[src/rtl/ram_master.sv]
// ram_master
//
// Bus initiator for an 8-entry RAM. It turns single or burst (1-8 beat)
// read/write requests from a client into RAM chip-select cycles. Write data
// arrives on a valid/ready stream. Read data leaves on a registered
// valid/ready stream that honours backpressure.
//
// Ports:
//   CLK         clock, all state updates on the rising edge
//   Reset       synchronous, active-high reset
//   ReqValid    request present
//   ReqReady    request accepted this cycle (IDLE only)
//   ReqWrite    1 = write burst, 0 = read burst
//   ReqAddr     burst start address
//   ReqLen      beats minus one
//   WrData      write beat data
//   WrValid     write beat present
//   WrReady     write beat consumed at this edge
//   RdData      registered read data
//   RdValid     RdData valid
//   RdReady     client consumes RdData at this edge
//   RdLast      marks the final read beat of a burst
//   Done        one-cycle pulse when a burst completes
//   RamCS       RAM chip select
//   RamRWS      RAM direction (1 = write, 0 = read)
//   RamAddress  RAM address
//   RamDataIn   RAM write data
//   RamDataOut  RAM read data (only meaningful during read cycles)

module ram_master #(
    parameter int WIDTH = 8
) (
    input  logic             CLK,
    input  logic             Reset,
    input  logic             ReqValid,
    output logic             ReqReady,
    input  logic             ReqWrite,
    input  logic [2:0]       ReqAddr,
    input  logic [2:0]       ReqLen,
    input  logic [WIDTH-1:0] WrData,
    input  logic             WrValid,
    output logic             WrReady,
    output logic [WIDTH-1:0] RdData,
    output logic             RdValid,
    input  logic             RdReady,
    output logic             RdLast,
    output logic             Done,
    output logic             RamCS,
    output logic             RamRWS,
    output logic [2:0]       RamAddress,
    output logic [WIDTH-1:0] RamDataIn,
    input  logic [WIDTH-1:0] RamDataOut
);

    typedef enum logic [1:0] {
        IDLE,
        WRITE,
        READ,
        DRAIN
    } state_t;

    state_t           state_q, state_d;
    logic [2:0]       cur_addr_q, cur_addr_d;
    logic [2:0]       count_q, count_d;
    logic [WIDTH-1:0] rd_data_q, rd_data_d;
    logic             rd_valid_q, rd_valid_d;
    logic             rd_last_q, rd_last_d;
    logic             done_q, done_d;

    logic             cs_raw;
    logic             rws;
    logic             wr_ready_raw;
    logic             req_ready_raw;
    logic             issue;

    always_comb begin
        state_d       = state_q;
        cur_addr_d    = cur_addr_q;
        count_d       = count_q;
        rd_data_d     = rd_data_q;
        rd_valid_d    = rd_valid_q;
        rd_last_d     = rd_last_q;
        done_d        = 1'b0;
        cs_raw        = 1'b0;
        rws           = 1'b0;
        wr_ready_raw  = 1'b0;
        req_ready_raw = 1'b0;
        issue         = 1'b0;

        // A consumed read beat retires unless a new read replaces it below.
        if (rd_valid_q && RdReady) begin
            rd_valid_d = 1'b0;
            rd_last_d  = 1'b0;
        end

        case (state_q)
            IDLE: begin
                req_ready_raw = 1'b1;
                if (ReqValid) begin
                    cur_addr_d = ReqAddr;
                    count_d    = ReqLen;
                    state_d    = ReqWrite ? WRITE : READ;
                end
            end

            WRITE: begin
                rws          = 1'b1;
                wr_ready_raw = 1'b1;
                cs_raw       = WrValid;
                if (WrValid) begin
                    cur_addr_d = cur_addr_q + 3'd1;
                    count_d    = count_q - 3'd1;
                    if (count_q == 3'd0) begin
                        done_d  = 1'b1;
                        state_d = IDLE;
                    end
                end
            end

            READ: begin
                // Only fetch when the output register is free or being emptied,
                // so RdData stays stable under backpressure.
                issue  = !rd_valid_q || RdReady;
                cs_raw = issue;
                if (issue) begin
                    rd_data_d  = RamDataOut;
                    rd_valid_d = 1'b1;
                    rd_last_d  = (count_q == 3'd0);
                    cur_addr_d = cur_addr_q + 3'd1;
                    count_d    = count_q - 3'd1;
                    if (count_q == 3'd0) begin
                        state_d = DRAIN;
                    end
                end
            end

            DRAIN: begin
                // Burst finishes only once the last beat has been taken.
                if (rd_valid_q && RdReady) begin
                    done_d  = 1'b1;
                    state_d = IDLE;
                end
            end

            default: begin
                state_d = IDLE;
            end
        endcase
    end

    always_ff @(posedge CLK) begin
        if (Reset) begin
            state_q    <= IDLE;
            cur_addr_q <= 3'd0;
            count_q    <= 3'd0;
            rd_data_q  <= '0;
            rd_valid_q <= 1'b0;
            rd_last_q  <= 1'b0;
            done_q     <= 1'b0;
        end else begin
            state_q    <= state_d;
            cur_addr_q <= cur_addr_d;
            count_q    <= count_d;
            rd_data_q  <= rd_data_d;
            rd_valid_q <= rd_valid_d;
            rd_last_q  <= rd_last_d;
            done_q     <= done_d;
        end
    end

    // Handshakes and chip select are suppressed while Reset is high so an
    // abandoned burst cannot write the RAM or accept anything on that edge.
    assign RamCS      = cs_raw & ~Reset;
    assign WrReady    = wr_ready_raw & ~Reset;
    assign ReqReady   = req_ready_raw & ~Reset;
    assign RamRWS     = rws;
    assign RamAddress = cur_addr_q;
    assign RamDataIn  = WrData;
    assign RdData     = rd_data_q;
    assign RdValid    = rd_valid_q;
    assign RdLast     = rd_last_q;
    assign Done       = done_q;

endmodule

[config.mk]
export PLATFORM = ihp-sg13g2
export DESIGN_NAME = ram_master
export DESIGN_NICKNAME = d
export VERILOG_FILES = /design/src/rtl/ram_master.sv
export SDC_FILE = /design/constraint.sdc
export NUM_CORES = 1
export LEC_CHECK = 0
export BUFFER_PORTS_ARGS = -buffer_cell sg13g2_buf_2
export CAP_MARGIN = 15
export CORE_ASPECT_RATIO = 0.75
export CORE_UTILIZATION = 30
export CTS_CLUSTER_DIAMETER = 40
export DETAILED_ROUTE_END_ITERATION = 8
export GPL_TIMING_DRIVEN = 1
export MAX_ROUTING_LAYER = Metal4
export PLACE_DENSITY = 0.54
export SETUP_SLACK_MARGIN = 0.02
export SYNTH_ARGS = -nofsm -noshare
export SYNTH_HDL_FRONTEND = slang
export SYNTH_SLANG_ARGS = --single-unit
[constraint.sdc]
create_clock -name CLK -period 3.1 [get_ports CLK]
set_clock_uncertainty 0.05 [all_clocks]
set_input_delay 0 -clock CLK [delete_from_list [all_inputs] [get_ports CLK]]
set_output_delay 0 -clock CLK [all_outputs]
set_load 0.02 [all_outputs]
==> impl_metrics.env, run 1 <==
export IMPL_ff2ff_path_depth=6
export IMPL_synth_ff_type="dfrbpq_1"
export IMPL_worst_setup_path_type="reg -> reg"
export IMPL_clkLatencyLatePin_ps=190
export IMPL_initial_core_util_pct=31.0
export IMPL_cts_setup_buffers=0
export IMPL_path_common_cell="buf_1"
export IMPL_power_density_mw_per_mm2=221
export IMPL_worstPathMaxFanout=8
export IMPL_nNetsFinal=233
export IMPL_r2r_end="RamAddress[0]$_SDFFE_PP0P_"
export IMPL_period_share_pct=43.5
export IMPL_cp_slowest_cell="dfrbpq_1"
export IMPL_drv_fanout=0
export IMPL_synth_cell_area_mm2=0.00196
export IMPL_ant_nets=0
export IMPL_syn_mean_instance_area_um2=15.0
export IMPL_final_area_mm2=0.00273
export IMPL_port_buffers=37
export IMPL_synthTopCellsByCount="23 x nand2_1, 20 x a21oi_1, 19 x dfrbpq_1"
export IMPL_diodes=0
export IMPL_area_growth_pct=39.7
export IMPL_instances_no_fill=204
export IMPL_path_cells="buf_1 -> nor2b_1 -> a22oi_1 -> buf_1 -> or2_1 -> a221oi_1"
export IMPL_fp_dieW_um=128
export IMPL_antenna_found_initial=0
export IMPL_totalWireLength_um=4550
export IMPL_grt_pass1_vias=1144
export IMPL_drc_errors=0
export IMPL_drtPass1Iterations=4
export IMPL_p_leak_uw=0.236
export IMPL_clock_sink_count=19
export IMPL_cts_tree="done"
export IMPL_yosys_warnings=1
export IMPL_post_route_min_period_ps=1350
export IMPL_clk_path_buf_depth=2
export IMPL_startpoint="state_q[1]$_SDFFE_PP0P_"
export IMPL_cts_hold_buf=20
export IMPL_startpoint_type="flop"
export IMPL_overflow=0
export IMPL_placed_cell_area_mm2=0.00233
export IMPL_place_congestion=0.598
export IMPL_postCtsResizedCells=0
export IMPL_grt_pass1_wl_um=7140
export IMPL_seq_area_frac_synth_pct=47.6
export IMPL_ys_seq_elements=19
export IMPL_hold_viol_final=0
export IMPL_peakVddDrop_mv=1.56
export IMPL_cts_buffers=5
export IMPL_grt_max_degree=9
export IMPL_status="completed"
export IMPL_regArea_um2=931
export IMPL_min_to="count_q[2]$_SDFFE_PP0P_"
export IMPL_r2r_start="state_q[1]$_SDFFE_PP0P_"
export IMPL_rsz0062_at_grt="no"
export IMPL_min_from="ReqLen[2]"
export IMPL_synthTopCellsByArea="dfrbpq_1 48%, a21oi_1 9.3%, nand2_1 8.5%"
export IMPL_vias=1048
export IMPL_n_fill_cell=401
export IMPL_slew_viol_final=0
export IMPL_required_ps=3100
export IMPL_wl_metal3_um=1890
export IMPL_setup_viol=0
export IMPL_multi_input_area_um2=835
export IMPL_grt_usage_pct=6.87
export IMPL_drt_iter0_drc=65
export IMPL_metal2_length_um=2630
export IMPL_via_per_inst=5.14
export IMPL_finalSetupTns_ps=0
export IMPL_post_route_cells_drive_above_1_share_pct=21.1
export IMPL_synthCells=130
export IMPL_dp_cells=178
export IMPL_cp_data_arrival_time_ps=1350
export IMPL_yosysTopAreaCell="dfrbpq_1"
export IMPL_cts_clk_slew_worst_paths_ps=40
export IMPL_p_total_uw=604
export IMPL_dr_max_layer_used="Metal4"
export IMPL_yosysMostFrequentCell="nand2_1"
export IMPL_dieArea_mm2=0.0135
export IMPL_taps=0
export IMPL_min_delay_path_class="in -> reg"
export IMPL_core_mm2=0.00630
export IMPL_row_count=18
export IMPL_cts_htree_levels=2
export IMPL_ys_types=25
export IMPL_cp_end_kind="flop"
export IMPL_tightest_slew_ps=293
export IMPL_die_h_um=105
export IMPL_metal4_length_um=31
export IMPL_wire_per_inst_um=22.3
export IMPL_cp_slowest_stage_delay_ps=220
export IMPL_relSlewSlack_pct=88.3
export IMPL_cap_violations=0
export IMPL_ios=54
export IMPL_cp_top_family="buffers and inverters"
export IMPL_critical_path_cell_count=6
export IMPL_dp_hpwl_um=3420
export IMPL_fmax_mhz=741
export IMPL_root_buffer="buf_4"
export IMPL_r2r_slack_ps=1750
export IMPL_path_buf_inv=2
export IMPL_synth_top_area_share_pct=47.6
export IMPL_holdPathStages=3
==> tightest hold or removal path, cell delays in order <==
cell      delay [ps]
buf_2             60
o21ai_1           90
a221oi_1          60
==> sequential cells by signal (all words and copies together) (netlist names) <==
register    cells
count_q         3
RdValid         1
state_q         2
RamAddress      3
RdLast          1
RdData          8
Done            1
==> placed cells by master, fill, tap and decap left out <==
cell,n
a21o_1,3
a21oi_1,20
a221oi_1,4
a22oi_1,2
and2_1,1
buf_1,7
buf_2,37
buf_4,5
dfrbpq_1,19
dlygate4sd3_1,20
inv_1,8
mux2_1,2
mux2_2,1
nand2_1,23
nand2b_1,2
nand3_1,4
nand3b_1,2
nand4_1,1
nor2_1,9
nor2b_1,2
nor3_1,4
o21ai_1,5
or2_1,2
tiehi,19
xnor2_1,1
xor2_1,1
==> kinds of logic (layout without fill, tap and decap cells) <==
logic type,Yosys count,count (layout),synth area share (%)
AND/OR/NAND/NOR,50,50,20.7
AO/OA/AOI/OAI,34,34,17.6
other,1,19,0.371
multiplexers,3,3,2.88
buffers and inverters,21,77,9.37
flip-flops,19,19,47.6
XOR/XNOR,2,2,1.48
==> metrics by stage <==
step	setup WS (ps)	util, %	hold slack [ps]
6_report	1750	43.4	22.0
4_1_cts	1750	43.4	6.24
3_3_place_gp	1820	36.9	-49.9
5_1_grt	1580	43.4	9.09
3_5_place_dp	1770	36.9	-49.9
2_1_floorplan	2070	-	8.14
==> layer usage <==
metal	track usage [%]	vias to the layer above
Metal4	0	0
Metal1	-	578
Metal3	7.51	8
Metal2	12.9	462
Metal5	-	-
==> power breakdown <==
part / internal, uW / total (uW) / switching, uW
logic: 55.2 / 120 / 64.7
clock network: 60.2 / 117 / 56.2
registers: 357 / 368 / 10.5
total: 473 / 604 / 131
==> area by class of cell <==
cell class | count | area share (%)
clock inverters | 1 | 0.199
clock buffers | 5 | 2.66
flip-flops and latches | 19 | 34.1
repair buffers | 64 | 26.1
inverters | 7 | 1.39
multi-input cells | 89 | 30.5
tie cells | 19 | 5.05
==> worst max-delay path by stage <==
stage,end,slack (ps)
after detailed placement,state_q[0]$_SDFFE_PP0P_,1770
after global routing,state_q[0]$_SDFFE_PP0P_,1580
after global placement,count_q[0]$_SDFFE_PP0P_,1820
after CTS,state_q[0]$_SDFFE_PP0P_,1750
after floorplan,RamAddress[2]$_SDFFE_PP0P_,2070
final,RamAddress[0]$_SDFFE_PP0P_,1750
(Power assumes the default switching activity.)
==> run 2, diff against run 1 <==
--- a/config.mk
+++ b/config.mk
@@ -13,7 +13,7 @@
 export DETAILED_ROUTE_END_ITERATION = 8
 export GPL_TIMING_DRIVEN = 1
 export MAX_ROUTING_LAYER = Metal4
-export PLACE_DENSITY = 0.54
+export PLACE_DENSITY = 0.56
 export SETUP_SLACK_MARGIN = 0.02
 export SYNTH_ARGS = -nofsm -noshare
 export SYNTH_HDL_FRONTEND = slang
==> constraint.sdc (replaced) <==
create_clock -name CLK -period 1.2 [get_ports CLK]
set_clock_uncertainty 0.05 [all_clocks]
set_input_delay 0 -clock CLK [delete_from_list [all_inputs] [get_ports CLK]]
set_output_delay 0 -clock CLK [all_outputs]
set_load 0.02 [all_outputs]
==> impl_metrics.env, run 2 (synthesis results as in run 1) <==
export IMPL_place_congestion=0.601
export IMPL_cts_htree_levels=2
export IMPL_root_buffer="buf_4"
export IMPL_slew_viol_final=0
export IMPL_post_route_cells_drive_above_1_share_pct=24.4
export IMPL_cp_data_arrival_time_ps=1080
export IMPL_cp_top_family="compound AO/OA/AOI/OAI gates"
export IMPL_die_h_um=105
export IMPL_final_util_pct=44.2
export IMPL_drtPass1Iterations=4
export IMPL_via_per_inst=5.00
export IMPL_cts_tree="done"
export IMPL_hold_viol_final=0
export IMPL_startpoint="RdValid$_SDFF_PP0_"
export IMPL_cts_clk_slew_worst_paths_ps=40
export IMPL_r2r_start="RdValid$_SDFF_PP0_"
export IMPL_mostFrequentLayoutCells="42 x buf_2, 23 x nand2_1, 20 x a21oi_1, 20 x dlygate4sd3_1, 19 x tiehi"
export IMPL_r2r_slack_ps=110
export IMPL_dieArea_mm2=0.0135
export IMPL_required_ps=1190
export IMPL_p_total_uw=1580
export IMPL_largest_register_ff_count=8
export IMPL_core_mm2=0.00630
export IMPL_fmax_mhz=913
export IMPL_worstPathMaxFanout=5
export IMPL_worst_setup_path_type="reg -> reg"
export IMPL_min_delay_path_class="in -> reg"
export IMPL_area_growth_pct=42.4
export IMPL_totalWireLength_um=4580
export IMPL_antenna_found_initial=0
export IMPL_grt_max_degree=9
export IMPL_setup_viol=0
export IMPL_post_route_min_period_ps=1090
export IMPL_period_share_pct=91.2
export IMPL_path_buf_inv=2
export IMPL_hold_slack_ps=13.7
export IMPL_ios=54
export IMPL_cp_end_kind="flop"
export IMPL_wire_per_inst_um=21.9
export IMPL_ant_nets=0
export IMPL_port_buffers=37
export IMPL_grt_usage_pct=6.53
export IMPL_taps=0
export IMPL_path_cells="nand2b_1 -> a22oi_1 -> buf_2 -> inv_2 -> a221oi_1"
export IMPL_tightest_slew_ps=198
export IMPL_dp_hpwl_um=3390
export IMPL_crit_end="count_q[0]$_SDFFE_PP0P_"
export IMPL_row_count=18
export IMPL_vias=1044
export IMPL_cts_buffers=5
export IMPL_nNetsFinal=238
export IMPL_grt_pass1_wl_um=6790
export IMPL_rsz0062_at_grt="no"
export IMPL_fp_dieW_um=128
export IMPL_peakVddDrop_mv=3.46
export IMPL_status="completed"
export IMPL_p_leak_uw=0.234
export IMPL_startpoint_type="flop"
export IMPL_cap_violations=0
export IMPL_clk_path_buf_depth=2
export IMPL_cp_slowest_stage_delay_ps=210
export IMPL_r2r_end="count_q[0]$_SDFFE_PP0P_"
export IMPL_drv_fanout=0
export IMPL_cp_slowest_cell="dfrbpq_1"
export IMPL_initial_core_util_pct=31.0
export IMPL_power_density_mw_per_mm2=566
export IMPL_critical_path_cell_count=5
export IMPL_grt_pass1_vias=1087
export IMPL_clock_sink_count=19
export IMPL_ff2ff_path_depth=5
export IMPL_diodes=0
export IMPL_relSlewSlack_pct=92.1
export IMPL_holdPathStages=4
export IMPL_drc_errors=0
export IMPL_final_common_cell="buf_2"
export IMPL_overflow=0
export IMPL_finalSetupTns_ps=0
export IMPL_clkLatencyLatePin_ps=180
export IMPL_drt_iter0_drc=61
## run 2: layout make-up
cell class              count  area, um2
inverters                   7       39.9
repair buffers             69        758
fillers                   401       3520
clock inverters             1       5.44
flip-flops and latches     19        933
tie cells                  19        138
multi-input cells          89        838
clock buffers               5       72.6
## run 2: per-layer routing
metal	wire length [um]	GRT usage (%)	share of wire (%)
Metal3	2080	7.81	46
Metal5	0	-	0
Metal2	2440	11.4	53
Metal4	59	0	1.3
## run 2: worst min-delay path by stage
stage,from,to
6_report,ReqWrite,state_q[1]$_SDFFE_PP0P_
5_1_grt,ReqWrite,state_q[1]$_SDFFE_PP0P_
4_1_cts,ReqLen[0],count_q[0]$_SDFFE_PP0P_
3_5_place_dp,WrData[0],RamDataIn[0]
3_3_place_gp,WrData[0],RamDataIn[0]
2_1_floorplan,Reset,Done$_SDFF_PP0_
## run 2: worst register-to-register path, stage delays in order, from the launching register on
cell and delay, ps:
dfrbpq_1 210, nand2b_1 160, a22oi_1 200, buf_2 140
inv_2 40, a221oi_1 140
## run 2: timing repair
action                                  CTS  global route
setup buffers                             0             2
endpoints found under the hold margin    21             1
endpoints found under the setup margin    0             7
gates resized for setup                   0             4
hold buffers                             19             1
## run 2: per-stage QoR
step	setup slack [ps]	area, um2	cells
2_1_floorplan	165	2090	148
3_3_place_gp	112	2350	181
3_5_place_dp	45.7	2350	181
4_1_cts	35.2	2740	206
5_1_grt	11.3	2790	209
6_report	105	2790	209
## run 2: where the power goes
group / switching, uW / internal, uW / total (uW)
Combinational: 170 / 155 / 325
Clock: 143 / 156 / 299
Sequential: 27.7 / 924 / 951
